File: config.mk
export PLATFORM = ihp-sg13g2
export DESIGN_NAME = mdio_mgmt_slave
export DESIGN_NICKNAME = d
export VERILOG_FILES = /design/src/rtl/mdio_mgmt_slave.sv
export SDC_FILE = /design/constraint.sdc
export NUM_CORES = 1
export LEC_CHECK = 0
export CAP_MARGIN = 20
export CORE_MARGIN = 20
export CORE_UTILIZATION = 52
export DETAILED_ROUTE_END_ITERATION = 12
export DONT_BUFFER_PORTS = 1
export GPL_TIMING_DRIVEN = 0
export MAX_ROUTING_LAYER = Metal4
export PLACE_DENSITY = 0.7
export SLEW_MARGIN = 20
export SYNTH_ARGS = -nofsm -noshare
export SYNTH_HDL_FRONTEND = slang
export SYNTH_SLANG_ARGS = --single-unit
File: constraint.sdc
create_clock -name MDC -period 5.5 [get_ports MDC]
set_input_delay 0.825 -clock MDC [delete_from_list [all_inputs] [get_ports MDC]]
set_output_delay 0.825 -clock MDC [all_outputs]
set_load 0.01 [all_outputs]
File: src/rtl/mdio_mgmt_slave.sv
// PHY-side MDIO management frame receiver/responder: it decodes write and read frames and
// drives turnaround and read data back to the master. Field widths and preamble length are parametrised.
module mdio_mgmt_slave #(
  parameter int DATA_W   = 16,
  parameter int REG_AW   = 5,
  parameter int PRE_LEN  = 32,
  parameter int BCAST_EN = 1
) (
  input  logic              MDC,
  input  logic              reset,
  input  logic              MDIO_OUT,
  input  logic              MDIO_OE,
  input  logic [4:0]        PHY_ADDR,
  input  logic [DATA_W-1:0] RD_DATA,
  output logic              MDIO_IN,
  output logic              MDIO_IN_OE,
  output logic [REG_AW-1:0] ADDR,
  output logic [DATA_W-1:0] WR_DATA,
  output logic              WR_STB,
  output logic              RD_STB,
  output logic              MDIO_DONE,
  output logic              FRAME_ERR,
  output logic              BUSY
);

  localparam int FMAX  = (DATA_W > REG_AW) ? DATA_W : REG_AW;
  localparam int SH_W  = (FMAX > 5) ? FMAX : 5;
  localparam int CNT_W = $clog2(SH_W) + 1;
  localparam int PC_W  = $clog2(PRE_LEN + 2);

  typedef enum logic [3:0] {
    IDLE, ST2, OP, PHYAD, REGAD, TA_W, WDATA, TA_R, RDATA, RDONE
  } state_t;

  state_t            state_q, state_d;
  logic [PC_W-1:0]   pre_cnt_q, pre_cnt_d;
  logic [CNT_W-1:0]  bit_cnt_q, bit_cnt_d;
  logic [SH_W-2:0]   sh_q, sh_d;
  logic [SH_W-1:0]   sh_next;
  logic              op_rd_q, op_rd_d;
  logic [DATA_W-1:0] rd_sr_q, rd_sr_d;
  logic [REG_AW-1:0] addr_q, addr_d;
  logic [DATA_W-1:0] wr_data_q, wr_data_d;
  logic              mdio_in_q, mdio_in_d;
  logic              mdio_in_oe_q, mdio_in_oe_d;
  logic              wr_stb_q, wr_stb_d;
  logic              rd_stb_q, rd_stb_d;
  logic              done_q, done_d;
  logic              err_q, err_d;
  logic              phy_hit;
  logic              master_state;

  // One shared shift register collects every master-driven field; the low bits hold the field just completed.
  assign sh_next      = {sh_q, MDIO_OUT};
  assign phy_hit      = (sh_next[4:0] == PHY_ADDR) || ((BCAST_EN != 0) && (sh_next[4:0] == 5'd0));
  assign master_state = state_q inside {ST2, OP, PHYAD, REGAD, TA_W, WDATA};

  always_comb begin
    state_d      = state_q;
    pre_cnt_d    = pre_cnt_q;
    bit_cnt_d    = bit_cnt_q + CNT_W'(1);
    sh_d         = sh_next[SH_W-2:0];
    op_rd_d      = op_rd_q;
    rd_sr_d      = rd_sr_q;
    addr_d       = addr_q;
    wr_data_d    = wr_data_q;
    mdio_in_d    = mdio_in_q;
    mdio_in_oe_d = mdio_in_oe_q;
    wr_stb_d     = 1'b0;
    rd_stb_d     = 1'b0;
    done_d       = 1'b0;
    err_d        = 1'b0;
    case (state_q)
      IDLE: begin
        bit_cnt_d = '0;
        if (!MDIO_OE) begin
          pre_cnt_d = '0;
        end else if (MDIO_OUT) begin
          if (pre_cnt_q != PC_W'(PRE_LEN)) pre_cnt_d = pre_cnt_q + PC_W'(1);
        end else begin
          pre_cnt_d = '0;
          if (pre_cnt_q == PC_W'(PRE_LEN)) state_d = ST2;
        end
      end
      ST2: begin
        bit_cnt_d = '0;
        if (MDIO_OUT) state_d = OP;
        else begin
          state_d = IDLE;
          err_d   = 1'b1;
        end
      end
      OP: begin
        if (bit_cnt_q != '0) begin
          bit_cnt_d = '0;
          case ({sh_q[0], MDIO_OUT})
            2'b01: begin op_rd_d = 1'b0; state_d = PHYAD; end
            2'b10: begin op_rd_d = 1'b1; state_d = PHYAD; end
            default: begin state_d = IDLE; err_d = 1'b1; end
          endcase
        end
      end
      PHYAD: begin
        if (bit_cnt_q == CNT_W'(4)) begin
          bit_cnt_d = '0;
          state_d   = phy_hit ? REGAD : IDLE;
        end
      end
      REGAD: begin
        if (bit_cnt_q == CNT_W'(REG_AW - 1)) begin
          bit_cnt_d = '0;
          addr_d    = sh_next[REG_AW-1:0];
          rd_stb_d  = op_rd_q;
          state_d   = op_rd_q ? TA_R : TA_W;
        end
      end
      TA_W: begin
        if (bit_cnt_q == '0) begin
          if (!MDIO_OUT) begin state_d = IDLE; err_d = 1'b1; end
        end else begin
          bit_cnt_d = '0;
          if (MDIO_OUT) begin state_d = IDLE; err_d = 1'b1; end
          else state_d = WDATA;
        end
      end
      WDATA: begin
        if (bit_cnt_q == CNT_W'(DATA_W - 1)) begin
          wr_data_d = sh_next[DATA_W-1:0];
          wr_stb_d  = 1'b1;
          done_d    = 1'b1;
          state_d   = IDLE;
        end
      end
      TA_R: begin
        bit_cnt_d    = '0;
        rd_sr_d      = RD_DATA;
        mdio_in_oe_d = 1'b1;
        mdio_in_d    = 1'b0;
        state_d      = RDATA;
      end
      RDATA: begin
        mdio_in_d = rd_sr_q[DATA_W-1];
        rd_sr_d   = rd_sr_q << 1;
        if (bit_cnt_q == CNT_W'(DATA_W - 1)) state_d = RDONE;
      end
      RDONE: begin
        mdio_in_oe_d = 1'b0;
        mdio_in_d    = 1'b0;
        done_d       = 1'b1;
        state_d      = IDLE;
      end
      default: state_d = IDLE;
    endcase
    // Master let go of the line mid-frame: abort without touching the register-file side.
    if (master_state && !MDIO_OE) begin
      state_d   = IDLE;
      err_d     = 1'b1;
      wr_stb_d  = 1'b0;
      rd_stb_d  = 1'b0;
      done_d    = 1'b0;
      addr_d    = addr_q;
      wr_data_d = wr_data_q;
    end
  end

  always_ff @(posedge MDC or posedge reset) begin
    if (reset) begin
      state_q      <= IDLE;
      pre_cnt_q    <= '0;
      bit_cnt_q    <= '0;
      sh_q         <= '0;
      op_rd_q      <= 1'b0;
      rd_sr_q      <= '0;
      addr_q       <= '0;
      wr_data_q    <= '0;
      mdio_in_q    <= 1'b0;
      mdio_in_oe_q <= 1'b0;
      wr_stb_q     <= 1'b0;
      rd_stb_q     <= 1'b0;
      done_q       <= 1'b0;
      err_q        <= 1'b0;
    end else begin
      state_q      <= state_d;
      pre_cnt_q    <= pre_cnt_d;
      bit_cnt_q    <= bit_cnt_d;
      sh_q         <= sh_d;
      op_rd_q      <= op_rd_d;
      rd_sr_q      <= rd_sr_d;
      addr_q       <= addr_d;
      wr_data_q    <= wr_data_d;
      mdio_in_q    <= mdio_in_d;
      mdio_in_oe_q <= mdio_in_oe_d;
      wr_stb_q     <= wr_stb_d;
      rd_stb_q     <= rd_stb_d;
      done_q       <= done_d;
      err_q        <= err_d;
    end
  end

  assign MDIO_IN    = mdio_in_q;
  assign MDIO_IN_OE = mdio_in_oe_q;
  assign ADDR       = addr_q;
  assign WR_DATA    = wr_data_q;
  assign WR_STB     = wr_stb_q;
  assign RD_STB     = rd_stb_q;
  assign MDIO_DONE  = done_q;
  assign FRAME_ERR  = err_q;
  assign BUSY       = (state_q != IDLE);

endmodule
=== Yosys cells after proc, flatten, opt, wreduce, memory -nomap -nowiden ===
Cells that the tools add are included.

* Reduce and logical (&&, ||, !) cells: 22
* Add/subtract/negate cells: 2
* Mux-type cells: 43
* Equality and inequality tests: 26
* Bitwise gates (word level): 1

{| class="wikitable"
|+ Operator list
! cell !! count
|-
| $mux W4 || 11
|-
| $pmux W4 S9 || 1
|-
| $pmux W16 S2 || 1
|-
| $pmux W5 S4 || 1
|-
| $mux W6 || 3
|-
| $eq A4 B3 Y1 const B || 4
|-
| $mux W5 || 3
|-
| $mux W1 || 13
|-
| $ne A3 B1 Y1 const B || 4
|-
| $ne A3 B3 Y1 const B || 4
|-
| $logic_not A5 Y1 || 2
|-
| $reduce_and A3 Y1 || 3
|-
| $reduce_and A9 Y1 || 1
|-
| $eq A4 B2 Y1 const B || 2
|-
| $eq A4 B4 Y1 const B || 2
|-
| $pmux W1 S2 || 4
|-
| $reduce_bool A2 Y1 || 4
|-
| $add A6 B1 Y6 const B || 1
|-
| $eq A6 B6 Y1 const B || 1
|-
| $mux W2 || 3
|-
| $mux W3 || 2
|-
| $ne A6 B6 Y1 const B || 1
|-
| $reduce_bool A6 Y1 || 1
|-
| $reduce_or A2 Y1 || 3
|-
| 19 further kinds || 19
|}

* Output and inout port bits: 28
* Input port bits: 25
* Register bits after elaboration: 74
* Logic and storage cells: 108

=== Depth between registers and ports, before layout ===
Gate-level depths: netlist of the first run.

* Depth after elaboration: 6
* Depth in mapped cells: 8
* Gate-level depth less buffers: 6

=== Least setup slack after synthesis of the first run ===
No wires, ideal clock.

* Path type: input port to flip-flop
* From: input port MDIO_OE
* To: register pre_cnt_q[5]
* Path slack: 3969 ps
* Setup time: 121 ps
* Data arrival time: 1410 ps
* Cell stages on the path: 5
* Data required time: 5379 ps
* Path through: nand2_1 -> o21ai_1 -> nor3_1 -> xnor2_1 -> nor2_1

* Cells in the longest elaborated chain, start to end: 2
* Elaborated cells on any way between the ends: 3
* Those cells by class: eq/ne: 1; mux: 1; reduce/logical: 1

{| class="wikitable"
|+ Ends and longest elaborated chain
! what !! RTL line !! source
|-
| from (decl) || 12 || <nowiki>input logic MDIO_OE,</nowiki>
|-
| $ne A3 B2 Y1 (no source line) || -- ||
|-
| $reduce_and A2 Y1 (no source line) || -- ||
|-
| to (signal assigned) || 184 || <nowiki>pre_cnt_q <= pre_cnt_d;</nowiki>
|-
| to (decl) || 36 || <nowiki>logic [PC_W-1:0] pre_cnt_q, pre_cnt_d;</nowiki>
|}

Several ways; a longest one is shown, not always the timed one.
A chain may end at the register's enable or synchronous reset.

=== Final worst setup path of the first run ===
* From: register state_q[3]
* To: output port BUSY

* Cells in the longest elaborated chain, start to end: 1

{| class="wikitable"
|+ Ends and longest elaborated chain
! what !! RTL line !! source
|-
| from (decl) || 35 || <nowiki>state_t state_q, state_d;</nowiki>
|-
| from (signal assigned) || 183 || <nowiki>state_q <= state_d;</nowiki>
|-
| $reduce_bool A4 Y1 || 208 || <nowiki>assign BUSY = (state_q != IDLE);</nowiki>
|-
| to (decl) || 23 || <nowiki>output logic BUSY</nowiki>
|}

Every way passes these cells.

==> metrics.cfg, run 1 <==
[outcome]
run_status=finished with violations
violations=max-fanout violations

[power]
power.density_mw_per_mm2=198
power_mw=1.35
p_leak_nw=332
ir_drop_mv=1.86

[floorplan]
tap_cells=0
die_area_mm2=0.0223
coreArea_mm2=0.0115
rows=28
die_w_um=149
start_util=0.539
ios=53
die_height_um=149

[cells_and_area]
multi_input_area_mm2=0.00228
synthToLayoutAreaGrowth_pct=10.1
regArea_mm2=0.00363
drive_gt1_frac=0.101
antenna-diode-count=0
fillerInstances=593
final_nets=396

[sta]
fin_setup_tns_ps=0
drv_fanout=1
min_period_over_period=0.359
slew_headroom=0.854
fin_hold_ws_ps=204
setup_viol=0
tightest_slew_ps=366
setup_slack_ps=3530
grt_setup_unrepaired=false
drv_slew=0
min_period_ps=1970
skew_ps=5.19
finalHoldViolCount=0
fmax_ghz=0.507

[routing]
metal2Wirelength_um=5390
via_per_inst=6.54
drt_first_pass_iters=4
postRouteAntennaNets=0
dr_wl_metal3_um=4600
wl_per_cell_um=27.4
first_iter_violations=125
routed_wl_um=10300
vias=2451
wl_metal4_um=271
drc=0

[place]
port_buffers=0
dp_hpwl_um=7770
dp_slack_ps=3530
gp_congestion=0.605

[worst_setup_path]
cp.arrival_ps=1150
crit_path_end_kind=output pin
path_max_fanout=8
crit_required_ps=4680
timing_worst_setup_path_type=flip-flop to output pin
worstSetupStartpointType=flip-flop

[yosys]
synth-main-ff-cell=dfrbpq_1
synth_seq_cells=74
syn_inst=324
yosys.area.top_type_share=0.584
synth_seq_area_share=0.584
synth_most_common_cell=dfrbpq_1
yosys-top-cells-area=dfrbpq_1, mux2_1, o21ai_1, nor2_1, nand2_1
netlist_area_mm2=0.00621
synthTopCellsByCount=dfrbpq_1, o21ai_1, nor2_1
yosysWarningCount=1
synth_top_cell_by_area=dfrbpq_1
ys_types=34
synth.net_count=349
avgSynthCellArea_um2=19.2

[hold_path]
hp-class=flip-flop to flip-flop

[grt]
grt_start_max_net_pins=17
track_usage=0.0934
grt.overflow.total=0
antenna_found_initial=0
grt_pass1_wl_um=16400
grt_pass1_vias=2530

[clocking]
h-tree-depth=4
numCtsBuffers=17
cts_resized=0
cts_hold_buf=0
cts_setup_buffers=0
cts_buffer_depth=2
clkTransAtPathRegs_ps=40
clk_latency_ps=340
cts_tree=done
cts.sinks=74
root_buffer=buf_4

[run]
max-cap-violations=0

-- worst paths after layout --
path	depth (start not counted)	from	end	slack (ps)
max	5	state_q[3]	BUSY	3530
min reg2reg	0	sh_q[13]	sh_q[14]	200
min	0	sh_q[13]	sh_q[14]	200
min in group asynchronous	2	reset	state_q[3]	750
max reg2reg	9	state_q[1]	WR_DATA[0]	3630
max in group asynchronous	5	reset	WR_DATA[2]	3980
-- area by class of cell --
class,instances,area share
Clock buffer,17,0.0573
Inverter,19,0.0151
Sequential cell,74,0.530
Timing Repair Buffer,28,0.0297
Multi-Input combinational cell,215,0.334
Clock inverter,6,0.00478
Buffer,16,0.0292
-- cell usage in the layout (no fill, tap or decap), types with 3 or more instances in the layout --
cell	synthesis	layout
a22oi_1	8	8
buf_8	4	20
xnor2_1	3	3
xor2_1	9	9
nand3b_1	3	3
a21oi_1	13	13
nand2_1	25	25
nor2_1	28	28
nor3_1	8	8
inv_1	19	25
o21ai_1	33	33
a221oi_1	8	8
nand2b_1	7	7
nor4_2	4	4
buf_1	5	33
nor2b_1	7	7
mux2_1	21	21
or2_1	3	3
dfrbpq_1	74	74
and2_1	13	13
nand3_1	5	5
nand4_1	4	4
buf_2	6	6
-- metrics by stage --
| step | utilization | cells | area [µm²] |
|---|---|---|---|
| final | 0.593 | 375 | 6840 |
| after global placement | 0.539 | 324 | 6210 |
| after global routing | 0.593 | 375 | 6840 |
| after detailed placement | 0.556 | 352 | 6410 |
| after CTS | 0.593 | 375 | 6840 |
| after floorplan | - | 324 | 6210 |
-- critical path, cell delays in order (launching register included) --
cell and delay, ps:
dfrbpq_1 180, buf_8 70, buf_1 140, nor2_1 160, nor2b_2 180, inv_1 80
-- registers in the layout (all words and copies together), names as in the netlist --
signal and flops:
WR_STB 1, MDIO_IN 1, bit_cnt_q 5, sh_q 15
WR_DATA 16, state_q 4, MDIO_DONE 1, rd_sr_q 16
FRAME_ERR 1, MDIO_IN_OE 1, ADDR 5, pre_cnt_q 6
op_rd_q 1, RD_STB 1
-- power by group --
part	internal, mW	switching, mW	total (mW)
Clock	0.222	0.144	0.366
Sequential	0.781	0.0284	0.809
Combinational	0.0705	0.109	0.179
-- logic make-up after synthesis --
logic type	count (synthesis)	synth area share
flip-flops	74	0.584
XOR/XNOR	12	0.0280
AND/OR/NAND/NOR	118	0.174
buffers and inverters	35	0.0488
AO/OA/AOI/OAI	64	0.104
multiplexers	21	0.0614
-- per-layer routing --
metal | vias up | track usage | share of wire
Metal5 | - | - | 0
Metal1 | 1280 | - | -
Metal3 | 59 | 0.106 | 0.45
Metal4 | 0 | 0 | 0.026
Metal2 | 1112 | 0.170 | 0.53
No activity file was read; power rests on OpenSTA's default activity.
==> run 2, diff against run 1 <==
ABC_AREA = 1   (was not set)
PLACE_DENSITY = 0.71   (was 0.7)
clock period = 1.9 ns   (was 5.5 ns; I/O delays follow)
==> run 2 against run 1 <==
Against the previous run:
- the flow still finishes with violations (max-fanout violations)
- synthesized cell count rose by 8.6%
- design area fell by 2.4%
- combinational power increased by 120%
- utilization up 1.3 points
- clock power grew to 2.9 times the previous value
- global-route usage fell by 0.45 points
- worst setup slack worse by 3100 ps
- non-clock buffer count down 15
- area after synthesis down 1.9%
- worst hold slack lost 130 ps
- power rose to 2.8 times the previous value
- largest power group unchanged
==> metrics.cfg, run 2 <==
[outcome]
run_status=finished with violations  ; unchanged
violations=max-fanout violations  ; unchanged

[place]
dpl_cell_area_mm2=0.00624  ; was 0.00641 mm²
gp_congestion=0.606  ; was 0.605
dp_hpwl_um=7510  ; was 7770 µm
port_buffers=0  ; unchanged
dp.cells=372  ; was 352

[worst_setup_path]
timing_worst_setup_path_type=flip-flop to flip-flop  ; was flip-flop to output pin
crit_path_end_kind=flip-flop  ; was output pin
worstSetupStartpointType=flip-flop  ; unchanged
path_max_fanout=8  ; unchanged
crit_required_ps=2110  ; was 4680 ps
cp.arrival_ps=1680  ; was 1150 ps

[floorplan]
die_area_mm2=0.0220  ; was 0.0223 mm²
die_w_um=148  ; was 149 µm
ios=53  ; unchanged
rows=27  ; was 28
start_util=0.553  ; was 0.539
die_height_um=148  ; was 149 µm
tap_cells=0  ; unchanged
coreArea_mm2=0.0110  ; was 0.0115 mm²

[power]
internal_power_mw=3.12  ; was 1.07 mW
ir_drop_mv=5.46  ; was 1.86 mV
p_sw_frac=0.190  ; was 0.207
p_leak_nw=310  ; was 332 nW
p_comb_frac=0.101  ; was 0.132
power_mw=3.85  ; was 1.35 mW
clkPwrFrac=0.273  ; was 0.270
power.density_mw_per_mm2=576  ; was 198 mW/mm²
p_switching_mw=0.732  ; was 0.281 mW
pwr-share-seq=0.625  ; was 0.597

[yosys]
synth_top_cell_by_area=dfrbpq_1  ; unchanged
avgSynthCellArea_um2=17.3  ; was 19.2 µm²
ys_types=30  ; was 34
yosys.area.top_type_share=0.595  ; was 0.584
synth.net_count=377  ; was 349
synth_seq_cells=74  ; unchanged
yosys-top-cells-area=dfrbpq_1, nand2_1, nor2_1, o21ai_1, mux2_1  ; was dfrbpq_1, mux2_1, o21ai_1, nor2_1, nand2_1
synth_seq_area_share=0.595  ; was 0.584
synth_mux_area_frac=0.0328  ; was 0.0614
synth_compound_gate_area_share=0.0864  ; was 0.104
synth_comb_area_leader=simple AND/OR/NAND/NOR gates  ; unchanged
syn_inst=352  ; was 324
netlist_area_mm2=0.00609  ; was 0.00621 mm²
synth-simple-area-share=0.210  ; was 0.174
synth-main-ff-cell=dfrbpq_1  ; unchanged
yosysWarningCount=1  ; unchanged
synthTopCellsByCount=dfrbpq_1, nand2_1, nor2_1  ; was dfrbpq_1, o21ai_1, nor2_1
synthXorXnorAreaFrac=0.0143  ; was 0.0280
synth_most_common_cell=dfrbpq_1  ; unchanged

[clocking]
cts_tree=done  ; unchanged
cts_hold_buf=1  ; was 0
cts.sinks=74  ; unchanged
clkTransAtPathRegs_ps=30  ; was 40 ps
cts_resized=0  ; unchanged
clk_latency_ps=330  ; was 340 ps
cts_buffer_depth=2  ; unchanged
h-tree-depth=4  ; unchanged
numCtsBuffers=17  ; unchanged
cts_setup_buffers=0  ; unchanged
root_buffer=buf_4  ; unchanged

[routing]
drt_first_pass_iters=4  ; unchanged
vias=2366  ; was 2451
first_iter_violations=153  ; was 125
routed_wl_um=9730  ; was 10300 µm
drc=0  ; unchanged
via_per_inst=5.97  ; was 6.54
wl_per_cell_um=24.6  ; was 27.4 µm
postRouteAntennaNets=0  ; unchanged

[sta]
min_period_ps=1460
finalHoldViolCount=0  ; unchanged
skew_ps=8.72  ; was 5.19 ps
fin_setup_tns_ps=0  ; unchanged
drv_slew=0  ; unchanged
slew_headroom=0.910  ; was 0.854
drv_fanout=1  ; unchanged
setup_viol=0  ; unchanged
min_period_over_period=0.769
tightest_slew_ps=226  ; was 366 ps
grt_setup_unrepaired=false  ; unchanged
fmax_ghz=0.685

[grt]
track_usage=0.0889  ; was 0.0934
antenna_found_initial=0  ; unchanged
grt_pass1_wl_um=15500  ; was 16400 µm
grt_pass1_vias=2468  ; was 2530
grt_start_max_net_pins=17  ; unchanged
grt.overflow.total=0  ; unchanged

[cells_and_area]
synthToLayoutAreaGrowth_pct=9.62  ; was 10.1%
mostFrequentLayoutCells=dfrbpq_1, nand2_1, nor2_1, inv_1, o21ai_1  ; was dfrbpq_1, buf_1, o21ai_1, nor2_1
fillerInstances=566  ; was 593
layout.cells.most_common=dfrbpq_1  ; unchanged
stdcell_area_mm2=0.00668  ; was 0.00684 mm²
fin_util=0.606  ; was 0.593
final_nets=417  ; was 396
drive_gt1_frac=0.114  ; was 0.101
antenna-diode-count=0  ; unchanged
finalNonFillerCells=396  ; was 375

[run]
max-cap-violations=0  ; unchanged

[hold_path]
hp-class=primary input to flip-flop  ; was flip-flop to flip-flop

[run 2: cell count changes in the layout (fill, tap and decap cells not counted), sizes merged, moves of 5 or more]
cell / previous run / this run
a221oi: 8 / 1
nor2: 30 / 60
xor2: 9 / 3
and2: 13 / 1
nand2: 26 / 61
nand3: 5 / 12
buf: 61 / 45
mux2: 21 / 11
o21ai: 33 / 27
inv: 25 / 48
nand2b: 8 / 3
nor2b: 8 / 2
[run 2: power groups by stage]
stage	Clock, mW	Combinational [mW]	Sequential, mW
after floorplan	0	0.313	2.41
after global placement	0	0.373	2.43
after detailed placement	0	0.390	2.43
after CTS	1.07	0.393	2.41
after global routing	1.14	0.443	2.42
final	1.05	0.390	2.41
[run 2: path summary, 6_finish.rpt]
| path | startpoint | cells after the start | endpoint | slack (ps) |
|---|---|---|---|---|
| max in group asynchronous | reset | 4 | rd_sr_q[13] | 1030 |
| worst max register to register | state_q[1] | 10 | WR_DATA[13] | 440 |
| worst max-delay path | state_q[1] | 10 | WR_DATA[13] | 440 |
| worst min-delay path | RD_DATA[0] | 2 | rd_sr_q[0] | 70 |
| min in group asynchronous | reset | 2 | sh_q[6] | 260 |
| worst min register to register | sh_q[10] | 0 | sh_q[11] | 210 |
[run 2: cell families (layout without fill, tap and decap cells)]
family                    count (synthesis)  count (layout)
AOI/OAI and AO/OA                        54              54
xor gates and xnor gates                  6               6
buffers and inverters                    50              94
DFF                                      74              74
muxes                                    11              11
and+or+nand+nor                         157             157
[run 2: critical path, cell delays in order (launching register included)]
cell and delay [ps]:
dfrbpq_1 230, nand2_1 130, nor2_1 130, nor2_2 60
nand2_1 50, nand2_2 100, nand3_1 90, buf_8 100
buf_16 70, buf_1 190, mux2_1 210
[run 2: final cells by class]
class                      count  area, µm²  area share
clock inverter                 6       32.7     0.00489
timing repair buffer          21        161      0.0242
inverter                      42        243      0.0364
buffer                         8        132      0.0198
multi-input combinational    228       2090       0.313
clock buffer                  17        392      0.0587
sequential                    74       3630       0.543
[run 2: routing by layer]
metal	global-route usage	routed length [µm]	up-vias	share of wire
Metal5	-	0	-	0
Metal4	0.00212	283	0	0.029
Metal3	0.0986	4380	41	0.45
Metal2	0.163	5060	1039	0.52
Metal1	-	-	1286	-
[run 2: stage by stage]
step | setup slack (ps) | hold WS (ps)
finish | 440 | 73.6
CTS | 422 | 60.8
global route | 334 | 54.4
floorplan | 119 | 193
global placement | -283 | 196
detailed placement | 426 | 198
==> run 3, diff against run 2 <==
PLACE_DENSITY = 0.73   (was 0.71)
clock period = 1.23 ns   (was 1.9 ns; I/O delays follow)
==> run 3 against run 2 <==
Against the previous run:
- flip-flop and latch count unchanged
- utilization up 4.2 points
- critical endpoint unchanged
- the run still ends with max-fanout violations unresolved
- critical path type unchanged
- sequential share of layout area down 3.4 points
- highest routed layer unchanged
==> metrics.cfg, run 3 (synthesized netlist as in run 2, its figures left out) <==
[sta]
finalHoldViolCount=0  ; unchanged
setup_viol=0  ; unchanged
slew_headroom=0.905  ; was 0.910
tightest_slew_ps=238  ; was 226 ps
min_period_over_period=0.954  ; was 0.769
drv_fanout=1  ; unchanged
skew_ps=3.35  ; was 8.72 ps
fmax_ghz=0.853  ; was 0.685 GHz
drv_slew=0  ; unchanged
min_period_ps=1170  ; was 1460 ps

[cells_and_area]
final_nets=449  ; was 417
drive_gt1_frac=0.168  ; was 0.114
mostFrequentLayoutCells=dfrbpq_1, nor2_1, nand2_1, buf_1, inv_1  ; was dfrbpq_1, nand2_1, nor2_1, inv_1, o21ai_1
synthToLayoutAreaGrowth_pct=17.2  ; was 9.62%
layout.cells.most_common=dfrbpq_1  ; unchanged
antenna-diode-count=0  ; unchanged
finalNonFillerCells=428  ; was 396
fin_util=0.648  ; was 0.606

[clocking]
root_buffer=buf_4  ; unchanged
cts.sinks=74  ; unchanged
cts_buffer_depth=2  ; unchanged
clk_latency_ps=330  ; about the same
numCtsBuffers=17  ; unchanged
clkTransAtPathRegs_ps=30  ; about the same
h-tree-depth=4  ; unchanged
cts_tree=done  ; unchanged

[run]
max-cap-violations=0  ; unchanged

[floorplan]
die_w_um=148  ; unchanged
start_util=0.553  ; unchanged
ios=53  ; unchanged
rows=27  ; unchanged
die_height_um=148  ; unchanged
die_area_mm2=0.0220  ; unchanged
tap_cells=0  ; unchanged
coreArea_mm2=0.0110  ; unchanged

[worst_setup_path]
crit_path_end_kind=flip-flop  ; unchanged
regToRegSetupSlack_ps=60  ; was 440 ps
path_max_fanout=8  ; unchanged
rr_worst_depth=11  ; was 10
timing_worst_setup_path_type=flip-flop to flip-flop  ; unchanged
worstSetupStartpointType=flip-flop  ; unchanged
crit_required_ps=1440  ; was 2110 ps
r2r-end=WR_DATA[13]  ; unchanged
cp.arrival_ps=1380  ; was 1680 ps
worstReg2RegStart=state_q[3]  ; was state_q[1]

[grt]
track_usage=0.0937  ; was 0.0889
grt.overflow.total=0  ; unchanged
antenna_found_initial=0  ; unchanged
grt_pass1_vias=2606  ; was 2468
grt_start_max_net_pins=17  ; unchanged
grt_pass1_wl_um=16500  ; was 15500 µm

[routing]
routed_wl_um=10600  ; was 9730 µm
wl_per_cell_um=24.9  ; was 24.6 µm
vias=2567  ; was 2366
wl_metal4_um=317  ; was 283 µm
via_per_inst=6.00  ; was 5.97
drc=0  ; unchanged
dr_wl_metal3_um=4550  ; was 4380 µm
postRouteAntennaNets=0  ; unchanged
first_iter_violations=166  ; was 153
drt_first_pass_iters=4  ; unchanged
metal2Wirelength_um=5780  ; was 5060 µm

[hold_path]
hp-class=primary input to flip-flop  ; unchanged
hp-start=RD_DATA[14]  ; was RD_DATA[0]
whs_endpoint=rd_sr_q[14]  ; was rd_sr_q[0]
hold_depth=2  ; unchanged

[power]
ir_drop_mv=7.64  ; was 5.46 mV
power.density_mw_per_mm2=850  ; was 576 mW/mm²
p_leak_nw=294  ; was 310 nW

[outcome]
violations=max-fanout violations  ; unchanged
run_status=finished with violations  ; unchanged

[place]
port_buffers=0  ; unchanged
gp_congestion=0.613  ; was 0.606
dp_hpwl_um=7630  ; was 7510 µm
dp.cells=373  ; was 372

==> run 3: power by group <==
part	total [mW]	switching (mW)	internal, mW
logic	0.710	0.423	0.286
clock network	1.63	0.640	0.993
registers	3.72	0.116	3.61
==> run 3: worst max path at each step <==
stage | from | to | slack [ps] | cells past startpoint
after floorplan | state_q[1] | WR_DATA[13] | 140 | 9
after global placement | reset | bit_cnt_q[2] | -30 | 1
after detailed placement | state_q[1] | WR_DATA[13] | -270 | 10
after CTS | state_q[0] | WR_DATA[6] | 4 | 11
after global routing | bit_cnt_q[0] | ADDR[0] | -50 | 8
final | state_q[3] | WR_DATA[13] | 60 | 11
==> run 3: layer usage <==
layer | vias to the layer above | share of wire | track usage
Metal3 | 59 | 0.43 | 0.102
Metal4 | 0 | 0.030 | 0.00149
Metal2 | 1163 | 0.54 | 0.174
Metal1 | 1345 | - | -
Metal5 | - | 0 | -
==> run 3: what timing repair did <==
action | in CTS | in global routing
endpoints found under the hold margin | 9 | 1
setup buffers | 7 | 15
pin swaps | 4 | 11
resized for setup | 10 | 23
hold buffers | 9 | 1
setup endpoints to repair | 28 | 35
==> run 3: cell type report <==
cell class,count,area (µm²)
multi-input combinational,228,2120
buffer,8,132
clock buffer,17,392
fill,518,3880
timing repair buffer,53,575
sequential,74,3640
inverter,42,252
clock inverter,6,32.7
==> run 3: per-stage QoR <==
stage	hold WS, ps	total power, mW	setup TNS, ps	cell area (µm²)	worst slack, ps
finish	16.2	6.07	0	7140	57.1
global placement	195	4.32	-1040	6090	-26.0
CTS	8.76	6.03	0	6890	3.97
detailed placement	199	4.36	-3380	6250	-274
global route	11.0	6.30	-157	7140	-50.1
floorplan	193	4.20	0	6090	143
==> run 3: worst max-delay path, cell delays in order (launching register included) <==
cell	delay, ps
dfrbpq_2	200
inv_4	40
nand2_2	50
nor2_2	50
nor2_2	70
nand2_2	50
nand2_2	60
nand3_1	120
buf_8	120
buf_16	70
buf_16	80
mux2_1	130
